==> src/rtl/mcpu_mem_arbiter_if.sv <==
// Requester and RAM-side signals of the MCPU memory arbiter, grouped into one bundle.
// The arbiter uses the slave modport; the requesters and the RAM model use master.
interface mcpu_mem_arbiter_if #(
    parameter int unsigned ADDR_W = 8,
    parameter int unsigned DATA_W = 16
);
    logic              cpu_req;
    logic              cpu_we;
    logic [ADDR_W-1:0] cpu_addr;
    logic [DATA_W-1:0] cpu_wdata;
    logic              cpu_gnt;
    logic              cpu_rvalid;
    logic [DATA_W-1:0] cpu_rdata;

    logic              ldr_req;
    logic              ldr_we;
    logic [ADDR_W-1:0] ldr_addr;
    logic [DATA_W-1:0] ldr_wdata;
    logic              ldr_gnt;
    logic              ldr_rvalid;
    logic [DATA_W-1:0] ldr_rdata;

    logic              ram_en;
    logic              ram_we;
    logic [ADDR_W-1:0] ram_addr;
    logic [DATA_W-1:0] ram_wdata;
    logic [DATA_W-1:0] ram_rdata;

    modport slave (
        input  cpu_req, cpu_we, cpu_addr, cpu_wdata,
        input  ldr_req, ldr_we, ldr_addr, ldr_wdata,
        input  ram_rdata,
        output cpu_gnt, cpu_rvalid, cpu_rdata,
        output ldr_gnt, ldr_rvalid, ldr_rdata,
        output ram_en, ram_we, ram_addr, ram_wdata
    );

    modport master (
        output cpu_req, cpu_we, cpu_addr, cpu_wdata,
        output ldr_req, ldr_we, ldr_addr, ldr_wdata,
        output ram_rdata,
        input  cpu_gnt, cpu_rvalid, cpu_rdata,
        input  ldr_gnt, ldr_rvalid, ldr_rdata,
        input  ram_en, ram_we, ram_addr, ram_wdata
    );
endinterface

==> src/rtl/mcpu_mem_arbiter.sv <==
// Registered CPU/loader arbiter for the MCPU single-port RAM; loader has priority, CPU is
// forced through after MAX_WAIT losses. Define MCPU_ARB_LOCK_EN to add the ldr_lock burst input.
module mcpu_mem_arbiter #(
    parameter int unsigned ADDR_W   = 8,
    parameter int unsigned DATA_W   = 16,
    parameter int unsigned MAX_WAIT = 4
) (
    input  logic                clk,
    input  logic                reset,
`ifdef MCPU_ARB_LOCK_EN
    input  logic                ldr_lock,
`endif
    mcpu_mem_arbiter_if.slave   bus
);
    localparam logic [3:0] LP_MAX_WAIT = 4'(MAX_WAIT);

    typedef enum logic [1:0] {IDLE, CPU_ACC, LDR_ACC} state_t;
    typedef enum logic [1:0] {OWN_NONE, OWN_CPU, OWN_LDR} owner_t;

    state_t            r_state;
    state_t            w_next;
    owner_t            r_rd_owner;
    logic [3:0]        r_wait_cnt;
    logic              r_ram_we;
    logic [ADDR_W-1:0] r_ram_addr;
    logic [DATA_W-1:0] r_ram_wdata;
    logic [DATA_W-1:0] r_cpu_rdata;
    logic [DATA_W-1:0] r_ldr_rdata;
    logic              w_starved;
    logic              w_lock_hold;

    assign w_starved = bus.cpu_req && (r_wait_cnt == LP_MAX_WAIT);

`ifdef MCPU_ARB_LOCK_EN
    assign w_lock_hold = ldr_lock && bus.ldr_req && (r_state == LDR_ACC);
`else
    assign w_lock_hold = 1'b0;
`endif

    always_ff @(posedge clk or negedge reset) begin
        if (!reset) r_state <= IDLE;
        else        r_state <= w_next;
    end

    always_comb begin
        w_next = IDLE;
        if (bus.ldr_req && (w_lock_hold || !w_starved)) w_next = LDR_ACC;
        else if (bus.cpu_req)                            w_next = CPU_ACC;
    end

    // Winner's access is latched alongside the state; an idle cycle leaves ram_* untouched.
    always_ff @(posedge clk or negedge reset) begin
        if (!reset) begin
            r_ram_we    <= 1'b0;
            r_ram_addr  <= '0;
            r_ram_wdata <= '0;
        end else if (w_next == CPU_ACC) begin
            r_ram_we    <= bus.cpu_we;
            r_ram_addr  <= bus.cpu_addr;
            r_ram_wdata <= bus.cpu_wdata;
        end else if (w_next == LDR_ACC) begin
            r_ram_we    <= bus.ldr_we;
            r_ram_addr  <= bus.ldr_addr;
            r_ram_wdata <= bus.ldr_wdata;
        end
    end

    always_ff @(posedge clk or negedge reset) begin
        if (!reset)                                   r_wait_cnt <= '0;
        else if (!bus.cpu_req || w_next == CPU_ACC)   r_wait_cnt <= '0;
        else if (r_wait_cnt != LP_MAX_WAIT)           r_wait_cnt <= r_wait_cnt + 4'd1;
    end

    // Owner tag follows the issued read by one cycle, lining up with ram_rdata.
    always_ff @(posedge clk or negedge reset) begin
        if (!reset) begin
            r_rd_owner  <= OWN_NONE;
            r_cpu_rdata <= '0;
            r_ldr_rdata <= '0;
        end else begin
            if (r_state == CPU_ACC && !r_ram_we)      r_rd_owner <= OWN_CPU;
            else if (r_state == LDR_ACC && !r_ram_we) r_rd_owner <= OWN_LDR;
            else                                      r_rd_owner <= OWN_NONE;
            if (r_rd_owner == OWN_CPU) r_cpu_rdata <= bus.ram_rdata;
            if (r_rd_owner == OWN_LDR) r_ldr_rdata <= bus.ram_rdata;
        end
    end

    always_comb begin
        bus.cpu_gnt    = (r_state == CPU_ACC);
        bus.ldr_gnt    = (r_state == LDR_ACC);
        bus.ram_en     = (r_state != IDLE);
        bus.ram_we     = r_ram_we;
        bus.ram_addr   = r_ram_addr;
        bus.ram_wdata  = r_ram_wdata;
        bus.cpu_rvalid = (r_rd_owner == OWN_CPU);
        bus.ldr_rvalid = (r_rd_owner == OWN_LDR);
        // Fresh RAM data passes straight through in the rvalid cycle, then is held.
        bus.cpu_rdata  = bus.cpu_rvalid ? bus.ram_rdata : r_cpu_rdata;
        bus.ldr_rdata  = bus.ldr_rvalid ? bus.ram_rdata : r_ldr_rdata;
    end
endmodule

==> src/flat_wrapper.sv <==
// flat-port wrapper written by rule: the top's interface ports become plain ports
module mcpu_mem_arbiter_flat 
#(
    parameter int unsigned ADDR_W   = 8,
    parameter int unsigned DATA_W   = 16,
    parameter int unsigned MAX_WAIT = 4
)
  (clk, reset, bus_cpu_req, bus_cpu_we, bus_cpu_addr, bus_cpu_wdata, bus_ldr_req, bus_ldr_we, bus_ldr_addr, bus_ldr_wdata, bus_ram_rdata, bus_cpu_gnt, bus_cpu_rvalid, bus_cpu_rdata, bus_ldr_gnt, bus_ldr_rvalid, bus_ldr_rdata, bus_ram_en, bus_ram_we, bus_ram_addr, bus_ram_wdata);
  mcpu_mem_arbiter_if #(.ADDR_W(ADDR_W), .DATA_W(DATA_W)) bus_i ();
  input  logic clk;
  input  logic reset;
  input wire logic [$bits(bus_i.cpu_req)-1:0] bus_cpu_req;
  input wire logic [$bits(bus_i.cpu_we)-1:0] bus_cpu_we;
  input wire logic [$bits(bus_i.cpu_addr)-1:0] bus_cpu_addr;
  input wire logic [$bits(bus_i.cpu_wdata)-1:0] bus_cpu_wdata;
  input wire logic [$bits(bus_i.ldr_req)-1:0] bus_ldr_req;
  input wire logic [$bits(bus_i.ldr_we)-1:0] bus_ldr_we;
  input wire logic [$bits(bus_i.ldr_addr)-1:0] bus_ldr_addr;
  input wire logic [$bits(bus_i.ldr_wdata)-1:0] bus_ldr_wdata;
  input wire logic [$bits(bus_i.ram_rdata)-1:0] bus_ram_rdata;
  output wire logic [$bits(bus_i.cpu_gnt)-1:0] bus_cpu_gnt;
  output wire logic [$bits(bus_i.cpu_rvalid)-1:0] bus_cpu_rvalid;
  output wire logic [$bits(bus_i.cpu_rdata)-1:0] bus_cpu_rdata;
  output wire logic [$bits(bus_i.ldr_gnt)-1:0] bus_ldr_gnt;
  output wire logic [$bits(bus_i.ldr_rvalid)-1:0] bus_ldr_rvalid;
  output wire logic [$bits(bus_i.ldr_rdata)-1:0] bus_ldr_rdata;
  output wire logic [$bits(bus_i.ram_en)-1:0] bus_ram_en;
  output wire logic [$bits(bus_i.ram_we)-1:0] bus_ram_we;
  output wire logic [$bits(bus_i.ram_addr)-1:0] bus_ram_addr;
  output wire logic [$bits(bus_i.ram_wdata)-1:0] bus_ram_wdata;
  assign bus_i.cpu_req = bus_cpu_req;
  assign bus_i.cpu_we = bus_cpu_we;
  assign bus_i.cpu_addr = bus_cpu_addr;
  assign bus_i.cpu_wdata = bus_cpu_wdata;
  assign bus_i.ldr_req = bus_ldr_req;
  assign bus_i.ldr_we = bus_ldr_we;
  assign bus_i.ldr_addr = bus_ldr_addr;
  assign bus_i.ldr_wdata = bus_ldr_wdata;
  assign bus_i.ram_rdata = bus_ram_rdata;
  assign bus_cpu_gnt = bus_i.cpu_gnt;
  assign bus_cpu_rvalid = bus_i.cpu_rvalid;
  assign bus_cpu_rdata = bus_i.cpu_rdata;
  assign bus_ldr_gnt = bus_i.ldr_gnt;
  assign bus_ldr_rvalid = bus_i.ldr_rvalid;
  assign bus_ldr_rdata = bus_i.ldr_rdata;
  assign bus_ram_en = bus_i.ram_en;
  assign bus_ram_we = bus_i.ram_we;
  assign bus_ram_addr = bus_i.ram_addr;
  assign bus_ram_wdata = bus_i.ram_wdata;
  mcpu_mem_arbiter #(.ADDR_W(ADDR_W), .DATA_W(DATA_W), .MAX_WAIT(MAX_WAIT)) u_core (.clk(clk), .reset(reset), .bus(bus_i));
endmodule
==> config.mk <==
export PLATFORM = asap7
export DESIGN_NAME = mcpu_mem_arbiter_flat
export DESIGN_NICKNAME = d
export VERILOG_FILES = /design/src/rtl/mcpu_mem_arbiter_if.sv /design/src/rtl/mcpu_mem_arbiter.sv /design/src/flat_wrapper.sv
export SDC_FILE = /design/constraint.sdc
export NUM_CORES = 1
export LEC_CHECK = 0
export BUFFER_PORTS_ARGS = -buffer_cell BUFx2_ASAP7_75t_R
export CORE_MARGIN = 1
export CORE_UTILIZATION = 40
export CORNER = BC
export CTS_CLUSTER_DIAMETER = 25
export DETAILED_ROUTE_END_ITERATION = 10
export PLACE_DENSITY = 0.66
export SLEW_MARGIN = 25
export SYNTH_ARGS = -nofsm -noshare
export SYNTH_HDL_FRONTEND = slang
export SYNTH_SLANG_ARGS = --single-unit
==> constraint.sdc <==
# times in ps, capacitances in fF
create_clock -name clk -period 430 [get_ports clk]
set_input_delay 86 -clock clk [delete_from_list [all_inputs] [get_ports clk]]
set_output_delay 86 -clock clk [all_outputs]
set_load 1 [all_outputs]
Word-level counts from Yosys, hierarchy flattened
Cells that the tools add are included.
Word-level totals
  register bits after elaboration: 65
  bits in latches: 0
  bits in writable memories: 0
  memory bits (read-only): 0
  memories kept: 0
Cells by class
  add/subtract/negate cells: 1
  $mul: 0
  div/mod/pow operators: 0
  $lt $le $gt $ge: 0
  equality and inequality tests: 8
  shifts and indexed selects: 0
  muxes and demuxes: 14
  bitwise logic cells: 0
  reductions and logical operators: 11
Operators with widths (number)
  2-to-1 mux 16 bit: 4
  2-to-1 mux 8 bit: 2
  2-to-1 mux 4 bit: 2
  equality test 2 x 1 -> 1 bit, second input constant: 3
  equality test 2 bit, second input constant: 3
  2-to-1 mux 2 bit: 3
  nonzero test 2 bit: 3
  adder 4 x 1 -> 4 bit, second input constant: 1
  equality test 4 x 3 -> 1 bit, second input constant: 1
  logical AND 1 bit: 4
  != test 4 x 3 -> 1 bit, second input constant: 1
  zero test 1 bit: 3
  2-to-1 mux 1 bit: 3
  logical OR 1 bit: 1

Depth between registers and ports, before layout
Gate-level depths: netlist of run 1.
  depth after elaboration: 8
  depth in mapped cells: 5
  gate-level depth less buffers: 3

Least setup slack after synthesis of run 1
No wires, ideal clock.
  path kind: flip-flop to output port
  start: register u_core.r_rd_owner[1]
  end: output port bus_cpu_rdata[10]
  arrival time: 127.3 ps
  setup slack: 216.7 ps
  cell stages (with the launch flop): 6
  path buffers: 2
  path through: DFFASRHQNx1 > BUFx3 > INVx2 > BUFx2 > OR3x1 > OA21x2
On the way
  longest elaborated chain between the ends: 2
RTL lines
  from (decl): line mcpu_mem_arbiter.sv:22  | owner_t r_rd_owner;
  from (signal assigned): line mcpu_mem_arbiter.sv:77  | r_rd_owner <= OWN_NONE;
  from (signal assigned): line mcpu_mem_arbiter.sv:81  | if (r_state == CPU_ACC && !r_ram_we) r_rd_owner <= OWN_CPU;
  from (signal assigned): line mcpu_mem_arbiter.sv:82  | else if (r_state == LDR_ACC && !r_ram_we) r_rd_owner <= OWN_LDR;
  equality test 2 x 1 -> 1 bit: line mcpu_mem_arbiter.sv:96  | bus.cpu_rvalid = (r_rd_owner == OWN_CPU);
  2-to-1 mux 16 bit
  to (decl): line flat_wrapper.sv:23  | output wire logic [$bits(bus_i.cpu_rdata)-1:0] bus_cpu_rdata;
Every way passes these cells.

Worst setup path in the final report of run 1
  start: register u_core.r_rd_owner[1]
  end: output port bus_ldr_rdata[9]
On the way
  longest elaborated chain between the ends: 2
RTL lines
  equality test 2 bit: line mcpu_mem_arbiter.sv:97  | bus.ldr_rvalid = (r_rd_owner == OWN_LDR);
  2-to-1 mux 16 bit: line mcpu_mem_arbiter.sv:100  | bus.ldr_rdata = bus.ldr_rvalid ? bus.ram_rdata : r_ldr_rdata;
  to (decl): line flat_wrapper.sv:26  | output wire logic [$bits(bus_i.ldr_rdata)-1:0] bus_ldr_rdata;
Every way passes these cells.

==> results.py, run 1 <==
metrics = {
    "outcome": {
        "status": "complete, no violations",
    },
    "pwr": {
        "powerDensity_nw_per_um2": 9840,
        "vdd_drop_max_v": 0.00318,
        "leakagePower_nw": 32.6,
    },
    "die": {
        "dieWidth_um": 13.5,
        "die_y_um": 13.5,
        "io-pin-count": 132,
        "rows": 42,
        "core_um2": 129,
        "die-area_um2": 181,
        "initial_core_util_pct": 40.7,
    },
    "logic_synthesis": {
        "yosysWarnings": 1,
        "mappedNetlistArea_um2": 52.5,
        "syn_area_per_cell_um2": 0.142,
        "yosys.area_share.xor_xnor_pct": 0.611,
        "synthCells": 369,
        "ys_types": 26,
        "synth_compound_area_share_pct": 21.8,
        "yosysSeqAreaShare_pct": 46.9,
        "synth-seq-cells": 65,
        "yosys.area_share.simple_pct": 21.0,
        "synth_fa_ha_area_share_pct": 0,
        "synth_comb_area_leader": "compound AO/OA/AOI/OAI gates",
    },
    "clock_network": {
        "cts.path.max_buffers": 2,
        "cts_root_buf": "BUFx4",
        "cts.sinks": 65,
        "cts_tree": "built",
        "ctsHoldBuffers": 0,
        "cts_buffers": 9,
        "cts_setup_buffers": 0,
        "h-tree-depth": 3,
        "clock_latency_ps": 46,
        "cts_resized": 0,
        "clkTransAtPathRegs_ps": 15,
    },
    "routing": {
        "post_drt_via_cell_ratio": 6.10,
        "post_drt_wl_per_cell_um": 1.74,
        "drt_iter0_markers": 26,
        "vias": 3910,
        "ant_nets": 0,
        "firstDrtPassIters": 2,
        "drt_wl_total_um": 1120,
        "drc": 0,
    },
    "timing": {
        "maxSlewHeadroom_pct": 33.1,
        "finalWorstSetupSlack_ps": 103,
        "fmax_mhz": 3050,
        "post-route-period-util_pct": 76.1,
        "finClkSkew_ps": 3.10,
        "finalHoldViolations": 0,
        "worst_slew_pin_slew_ps": 214,
        "slew_violations": 0,
        "setup_tns_ps": 0,
        "period_needed_ps": 327,
        "rsz0062_at_grt": "false",
        "finalSetupViolations": 0,
    },
    "layout": {
        "final_common_cell": "BUFx2",
        "diodes": 0,
        "final_cell_mix": "BUFx2, DFFASRHQNx1, TIEHIx1",
        "multi_input_area_um2": 22.8,
        "area_growth_pct": 28.3,
        "seq_area_um2": 24.6,
        "nets": 622,
        "drive_gt1_share_pct": 54.0,
        "nFillCells": 693,
    },
    "global_route": {
        "first_global_vias": 3645,
        "m3_usage_pct": 13.3,
        "track_usage_pct": 7.59,
        "grt_start_max_net_pins": 66,
        "grt.m4_usage_pct": 4.08,
        "grt_overflow": 0,
        "grt_pass1_wl_um": 1730,
        "grt-busiest-layer": "M2",
        "grt_use_m2_pct": 17.2,
    },
    "placement": {
        "pre_cts_ws_ps": 154,
        "post-dp-hpwl_um": 828,
        "port_buffers": 131,
        "gp_congestion": 0.564,
    },
    "worst_setup_path": {
        "critPathKind": "flop to primary output",
        "critPathRequiredTime_ps": 344,
        "cp_max_fo": 18,
        "cp.arrival_ps": 241,
        "cp-end-kind": "primary output",
        "cp-start-kind": "flop",
    },
    "job": {
        "maxCapViolations": 0,
    },
    "worst_hold_path": {
        "hold_path_class": "flop to flop",
    },
}
## worst max-delay path, cell delays in order (launching register included)
cell and delay, ps:
DFFASRHQNx1 81, INVx2 44, AND2x4 30, OA21x2 21, BUFx2 14
## path summary, 6_finish.rpt
path / depth (start not counted) / startpoint / to / slack [ps]
worst max-delay path: 4 / u_core.r_rd_owner[1] / bus_ldr_rdata[9] / 103
worst min-delay path: 1 / u_core.r_state[0] / u_core.r_rd_owner[1] / 47
worst max register to register: 3 / u_core.r_rd_owner[1] / u_core.r_ldr_rdata[6] / 234
worst min register to register: 1 / u_core.r_state[0] / u_core.r_rd_owner[1] / 47
max in group asynchronous: 1 / reset / u_core.bus.ram_wdata[1] / 306
min in group asynchronous: 1 / reset / u_core.r_ldr_rdata[3] / 82
## logic make-up (layout without fill, tap and decap cells)
group | after synthesis | after routing
flip-flops | 65 | 65
AO/OA/AOI/OAI | 89 | 89
XOR/XNOR | 2 | 2
buffers and inverters | 89 | 213
AND/OR/NAND/NOR | 123 | 123
other | 1 | 65
## per-layer routing
metal  up-vias  wire [um]
M2        2086        439
M5           0         49
M4          60        154
M7           -          0
M3         260        472
M6           0          0
M1        1504          -
## sequential cells by signal, summed over array words and instances (netlist names)
signal	cells
u_core.bus.ram_wdata	16
u_core.r_ldr_rdata	16
u_core.bus.ram_addr	8
u_core.bus.ram_we	1
u_core.r_cpu_rdata	16
u_core.r_wait_cnt	4
u_core.r_rd_owner	2
u_core.r_state	2
## layout make-up
class	count	area share (%)
Timing Repair Buffer	132	14.3
Inverter	65	4.31
Tie cell	65	4.22
Tap cell	84	3.64
Sequential cell	65	36.6
Multi-Input combinational cell	214	33.8
Clock buffer	16	3.14
## synth_stat cells
cell type	number	share of area, %
DFFASRHQNx1	65	47
OA21x2	58	11
BUFx4f	1	0.22
BUFx6f	3	0.83
OA31x2	4	1.7
NAND2x1	1	0.17
TIEHIx1	1	0.083
NAND2x2	1	0.28
AO211x2	4	1.8
INVx1	62	5.2
AND4x2	1	0.22
AND2x4	2	0.56
AND5x1	1	0.22
AND3x1	4	0.67
NOR2x1	25	4.2
XOR2x2	2	0.61
OAI21x1	1	0.22
AO31x2	1	0.44
OR3x2	2	0.39
BUFx2	10	1.4
INVx3	1	0.14
AND2x2	54	9.0
AO221x2	21	6.4
INVx2	2	0.22
BUFx3	10	1.7
OR3x1	32	5.3
## stage by stage
stage          area, um^2  instances  hold slack, ps  util, %  power, mW
4_1_cts              67.4        641            47.4     52.1      0.668
6_report             67.4        641            46.8     52.1      0.663
3_3_place_gp         65.3        625            47.6     50.5      0.465
3_5_place_dp         65.3        625            47.7     50.5      0.467
2_1_floorplan        55.3        433            46.3        -      0.393
5_1_grt              67.4        641            48.8     52.1      0.686
## where the power goes
part | total (mW) | internal [mW] | switching (mW)
registers | 0.266 | 0.247 | 0.0194
logic | 0.194 | 0.110 | 0.0844
clock network | 0.202 | 0.123 | 0.0790
total | 0.663 | 0.480 | 0.183
(Power assumes the default switching activity.)
==> run 2, diff against run 1 <==
--- a/config.mk
+++ b/config.mk
@@ -11,7 +11,7 @@
 export CORNER = BC
 export CTS_CLUSTER_DIAMETER = 25
 export DETAILED_ROUTE_END_ITERATION = 10
-export PLACE_DENSITY = 0.66
+export PLACE_DENSITY = 0.68
 export SLEW_MARGIN = 25
 export SYNTH_ARGS = -nofsm -noshare
 export SYNTH_HDL_FRONTEND = slang
==> constraint.sdc (replaced) <==
# times in ps, capacitances in fF
create_clock -name clk -period 300 [get_ports clk]
set_input_delay 60 -clock clk [delete_from_list [all_inputs] [get_ports clk]]
set_output_delay 60 -clock clk [all_outputs]
set_load 1 [all_outputs]
==> results.py, run 2 (synthesis results as in run 1) <==
metrics = {
    "outcome": {
        "status": "complete, no violations",
    },
    "worst_setup_path": {
        "cp_slowest_cell": "DFFASRHQNx1",
        "path_buf_inv": 3,
        "critPathRequiredTime_ps": 240,
        "cp_top_family": "buffers and inverters",
        "cp.arrival_ps": 211,
        "cp-start-kind": "flop",
        "crit_chain": "BUFx3 -> INVx2 -> AND2x4 -> OA21x2 -> BUFx2",
        "cp_slowest_stage_delay_ps": 40,
        "cp-end-kind": "primary output",
        "critPathKind": "flop to primary output",
        "cp_max_fo": 18,
    },
    "placement": {
        "post-dp-hpwl_um": 853,
        "gp_congestion": 0.542,
        "pre_cts_ws_ps": 81.4,
        "port_buffers": 131,
    },
    "timing": {
        "finalWorstSetupSlack_ps": 28.5,
        "period_needed_ps": 271,
        "slew_violations": 0,
        "post-route-period-util_pct": 90.5,
        "setup_tns_ps": 0,
        "fmax_mhz": 3680,
        "finClkSkew_ps": 2.81,
        "maxSlewHeadroom_pct": 56.8,
        "finalHoldViolations": 0,
        "finalSetupViolations": 0,
        "rsz0062_at_grt": "false",
        "worst_slew_pin_slew_ps": 138,
    },
    "layout": {
        "diodes": 0,
        "final_cell_mix": "BUFx2, DFFASRHQNx1, TIEHIx1",
        "drive_gt1_share_pct": 54.4,
        "multi_input_area_um2": 22.8,
        "area_growth_pct": 29.3,
        "nFillCells": 703,
        "nets": 626,
        "final_common_cell": "BUFx2",
        "seq_area_um2": 24.6,
    },
    "routing": {
        "drc": 0,
        "post_drt_via_cell_ratio": 6.11,
        "drt_iter0_markers": 102,
        "vias": 3940,
        "dr_wl_m4_um": 139,
        "m3_length_um": 486,
        "post_drt_wl_per_cell_um": 1.75,
        "wl_m2_um": 462,
        "firstDrtPassIters": 3,
        "drt_wl_total_um": 1130,
        "ant_nets": 0,
    },
    "clock_network": {
        "cts.path.max_buffers": 2,
        "cts.sinks": 65,
        "cts_setup_buffers": 0,
        "cts_root_buf": "BUFx4",
        "h-tree-depth": 3,
        "cts_resized": 0,
        "cts_tree": "built",
        "clock_latency_ps": 46,
        "clkTransAtPathRegs_ps": 16,
        "cts_buffers": 9,
        "ctsHoldBuffers": 0,
    },
    "global_route": {
        "first_global_vias": 3730,
        "track_usage_pct": 7.71,
        "grt_overflow": 0,
        "grt_pass1_wl_um": 1790,
        "grt_start_max_net_pins": 41,
    },
    "die": {
        "die_y_um": 13.5,
        "initial_core_util_pct": 40.7,
        "io-pin-count": 132,
        "die-area_um2": 181,
        "dieWidth_um": 13.5,
        "core_um2": 129,
        "rows": 42,
    },
    "pwr": {
        "vdd_drop_max_v": 0.00341,
        "powerDensity_nw_per_um2": 14100,
        "leakagePower_nw": 33.2,
    },
    "worst_hold_path": {
        "hold_path_class": "input pin to asynchronous set/reset pin",
    },
    "job": {
        "maxCapViolations": 0,
    },
}
[run 2: cell count changes in the layout (fill, tap and decap cells not counted)]
cell	before	now
BUFx12	3	4
BUFx2	133	131
BUFx3	1	3
BUFx6f	0	2
BUFx8	2	1
INVx3	1	2
INVx4	0	1
[run 2: layer usage]
| layer | up-vias | global-route usage, % | share of wire, % |
|---|---|---|---|
| M4 | 55 | 3.46 | 12 |
| M2 | 2119 | 18.4 | 41 |
| M7 | - | 0 | 0 |
| M1 | 1512 | - | - |
| M5 | 0 | 2.81 | 3.4 |
| M6 | 0 | 0 | 0 |
| M3 | 254 | 13.6 | 43 |
[run 2: stage by stage]
| step | hold slack (ps) | utilization (%) | std cells | cell area [um^2] | total power, mW |
|---|---|---|---|---|---|
| after floorplan | 43.1 | - | 433 | 55.3 | 0.564 |
| after global placement | 47.7 | 50.9 | 629 | 65.7 | 0.668 |
| after detailed placement | 47.8 | 50.9 | 629 | 65.7 | 0.669 |
| after CTS | 34.5 | 52.6 | 645 | 67.9 | 0.967 |
| after global routing | 34.9 | 52.6 | 645 | 67.9 | 0.993 |
| final | 30.1 | 52.6 | 645 | 67.9 | 0.960 |
[run 2: cell type report]
class / instances / area share (%)
Tap cell: 84 / 3.61
Sequential cell: 65 / 36.3
Timing Repair Buffer: 136 / 14.9
Clock buffer: 14 / 2.98
Multi-Input combinational cell: 214 / 33.6
Inverter: 65 / 4.27
Clock inverter: 2 / 0.236
Tie cell: 65 / 4.19
[run 2: final timing paths]
check,from,end,slack (ps),cells past startpoint
min,reset,u_core.r_cpu_rdata[4],30,1
min reg2reg,u_core.r_state[0],u_core.r_rd_owner[1],47,1
max,u_core.r_rd_owner[0],bus_cpu_rdata[14],29,5
min in group clk,bus_cpu_wdata[15],u_core.bus.ram_wdata[15],41,3
max in group asynchronous,reset,u_core.r_ldr_rdata[14],205,2
max reg2reg,u_core.r_wait_cnt[0],u_core.bus.ram_wdata[5],119,3
[run 2: worst register-to-register path: stages (launching register included)]
cell and delay, ps:
DFFASRHQNx1 62, NAND2x2 26, OR3x2 38, AO221x2 41
[run 2: power breakdown]
part / internal (mW) / switching, mW
logic: 0.159 / 0.124
clock network: 0.179 / 0.119
registers: 0.353 / 0.0256
==> run 3, diff against run 2 <==
--- a/config.mk
+++ b/config.mk
@@ -7,11 +7,11 @@
 export LEC_CHECK = 0
 export BUFFER_PORTS_ARGS = -buffer_cell BUFx2_ASAP7_75t_R
 export CORE_MARGIN = 1
-export CORE_UTILIZATION = 40
+export CORE_UTILIZATION = 43
 export CORNER = BC
 export CTS_CLUSTER_DIAMETER = 25
 export DETAILED_ROUTE_END_ITERATION = 10
-export PLACE_DENSITY = 0.68
+export PLACE_DENSITY = 0.72
 export SLEW_MARGIN = 25
 export SYNTH_ARGS = -nofsm -noshare
 export SYNTH_HDL_FRONTEND = slang
==> constraint.sdc (replaced) <==
# times in ps, capacitances in fF
create_clock -name clk -period 300 [get_ports clk]
set_input_delay 15 -clock clk [delete_from_list [all_inputs] [get_ports clk]]
set_output_delay 15 -clock clk [all_outputs]
set_load 1 [all_outputs]
==> results.py, run 3 (synthesis results as in run 1) <==
metrics = {
    "routing": {
        "firstDrtPassIters": 2,
        "post_drt_wl_per_cell_um": 1.67,
        "drc": 0,
        "drt_wl_total_um": 1160,
        "ant_nets": 0,
        "vias": 4150,
        "drt_iter0_markers": 68,
        "post_drt_via_cell_ratio": 6.01,
    },
    "placement": {
        "port_buffers": 131,
        "gp_congestion": 0.525,
        "post_dp_cell_area_um2": 65.3,
        "dp_cells": 623,
        "post-dp-hpwl_um": 830,
    },
    "clock_network": {
        "cts_tree": "built",
        "cts_root_buf": "BUFx4",
        "h-tree-depth": 3,
        "cts_setup_buffers": 0,
        "cts_buffers": 9,
        "clock_latency_ps": 45,
        "clkTransAtPathRegs_ps": 15,
        "cts.path.max_buffers": 2,
        "cts.sinks": 65,
    },
    "outcome": {
        "status": "complete, no violations",
    },
    "layout": {
        "final_common_cell": "BUFx2",
        "area_growth_pct": 34.8,
        "nets": 679,
        "drive_gt1_share_pct": 58.1,
        "instances_no_fill": 691,
        "diodes": 0,
        "fin_area_um2": 70.8,
        "nFillCells": 600,
        "finish.utilization_pct": 59.5,
        "final_cell_mix": "BUFx2, DFFASRHQNx1, TIEHIx1",
    },
    "worst_setup_path": {
        "cp_slowest_stage_delay_ps": 40,
        "cp_slowest_cell": "DFFASRHQNx1",
        "r2r_end": "u_core.bus.ram_addr[6]",
        "critPathKind": "flop to primary output",
        "cp_max_fo": 18,
        "cp-start-kind": "flop",
        "rr_worst_depth": 3,
        "crit_chain": "BUFx3 -> INVx2 -> AND2x4 -> OA21x2 -> BUFx2",
        "cp-end-kind": "primary output",
        "r2r_start": "u_core.r_wait_cnt[0]",
        "r2r_setup_slack_ps": 118,
        "critPathRequiredTime_ps": 285,
        "cp.arrival_ps": 218,
    },
    "timing": {
        "finalHoldViolations": 0,
        "finalSetupViolations": 0,
        "period_needed_ps": 233,
        "post-route-period-util_pct": 77.5,
        "setup_tns_ps": 0,
        "rsz0062_at_grt": "false",
        "finClkSkew_ps": 2.54,
        "slew_violations": 0,
        "fmax_mhz": 4300,
        "worst_slew_pin_slew_ps": 216,
        "maxSlewHeadroom_pct": 32.4,
    },
    "die": {
        "die_y_um": 13.1,
        "io-pin-count": 132,
        "die-area_um2": 170,
        "core_um2": 119,
        "rows": 40,
        "initial_core_util_pct": 44.2,
        "dieWidth_um": 13.1,
    },
    "global_route": {
        "grt_start_max_net_pins": 66,
        "first_global_vias": 3982,
        "grt_pass1_wl_um": 1870,
        "grt_overflow": 0,
        "track_usage_pct": 8.48,
    },
    "pwr": {
        "powerDensity_nw_per_um2": 12700,
        "vdd_drop_max_v": 0.00598,
        "total_power_uw": 898,
        "leakagePower_nw": 34.6,
    },
    "worst_hold_path": {
        "min_from": "bus_ldr_addr[5]",
        "hold_depth": 3,
        "hold_path_class": "input pin to flop",
        "hold_end": "u_core.bus.ram_addr[5]",
    },
    "job": {
        "maxCapViolations": 0,
    },
}
-- run 3: worst max-delay path, delay by kind of cell (launching register included) --
kind | cells | cell delay, ps
AOI/OAI and AO/OA | 1 | 23
and+or+nand+nor | 1 | 30
buffers and inverters | 3 | 69
DFF | 1 | 40
-- run 3: cell type report --
class	count	area (um^2)	share of cell area (%)
clock buffers	13	1.47	2.08
inverters	65	2.90	4.10
multi-input cells	214	22.8	32.2
flip-flops and latches	65	24.6	34.8
well taps	80	2.33	3.29
tie cells	65	2.84	4.02
repair buffers	189	13.8	19.5
-- run 3: per-layer routing --
layer / vias to the layer above / track usage, % / wire length (um)
M7: - / 0 / 0
M6: 0 / 0 / 0
M5: 0 / 2.93 / 48
M4: 61 / 3.76 / 158
M3: 281 / 16.6 / 534
M2: 2193 / 18.5 / 414
M1: 1615 / - / -
-- run 3: stage by stage --
stage	setup WS (ps)	hold WS, ps
after floorplan	141	-1.90
after global placement	109	45.0
after detailed placement	106	45.4
after CTS	69.7	0.431
after global routing	61.2	-0.0510
final	67.4	2.32
-- run 3: where the power goes --
group | switching [mW] | total [mW] | internal, mW
sequential | 0.0248 | 0.379 | 0.354
clock | 0.104 | 0.221 | 0.117
combinational | 0.128 | 0.298 | 0.170
total | 0.257 | 0.898 | 0.641
-- run 3: how the worst max path moves through the flow --
| stage | start | end | slack (ps) | cells after the start |
|---|---|---|---|---|
| finish | u_core.r_rd_owner[1] | bus_ldr_rdata[0] | 67 | 5 |
| global placement | bus_cpu_req | u_core.bus.ram_wdata[4] | 109 | 4 |
| global route | u_core.r_rd_owner[0] | bus_cpu_rdata[9] | 61 | 5 |
| floorplan | u_core.r_wait_cnt[0] | u_core.r_wait_cnt[0] | 141 | 4 |
| CTS | u_core.r_rd_owner[0] | bus_cpu_rdata[13] | 70 | 5 |
| detailed placement | bus_cpu_req | u_core.bus.ram_wdata[1] | 106 | 4 |
-- run 3: timing repair --
item | in CTS | in global routing
gates resized for setup | 0 | 0
endpoints found under the hold margin | 57 | 14
hold buffers | 41 | 14
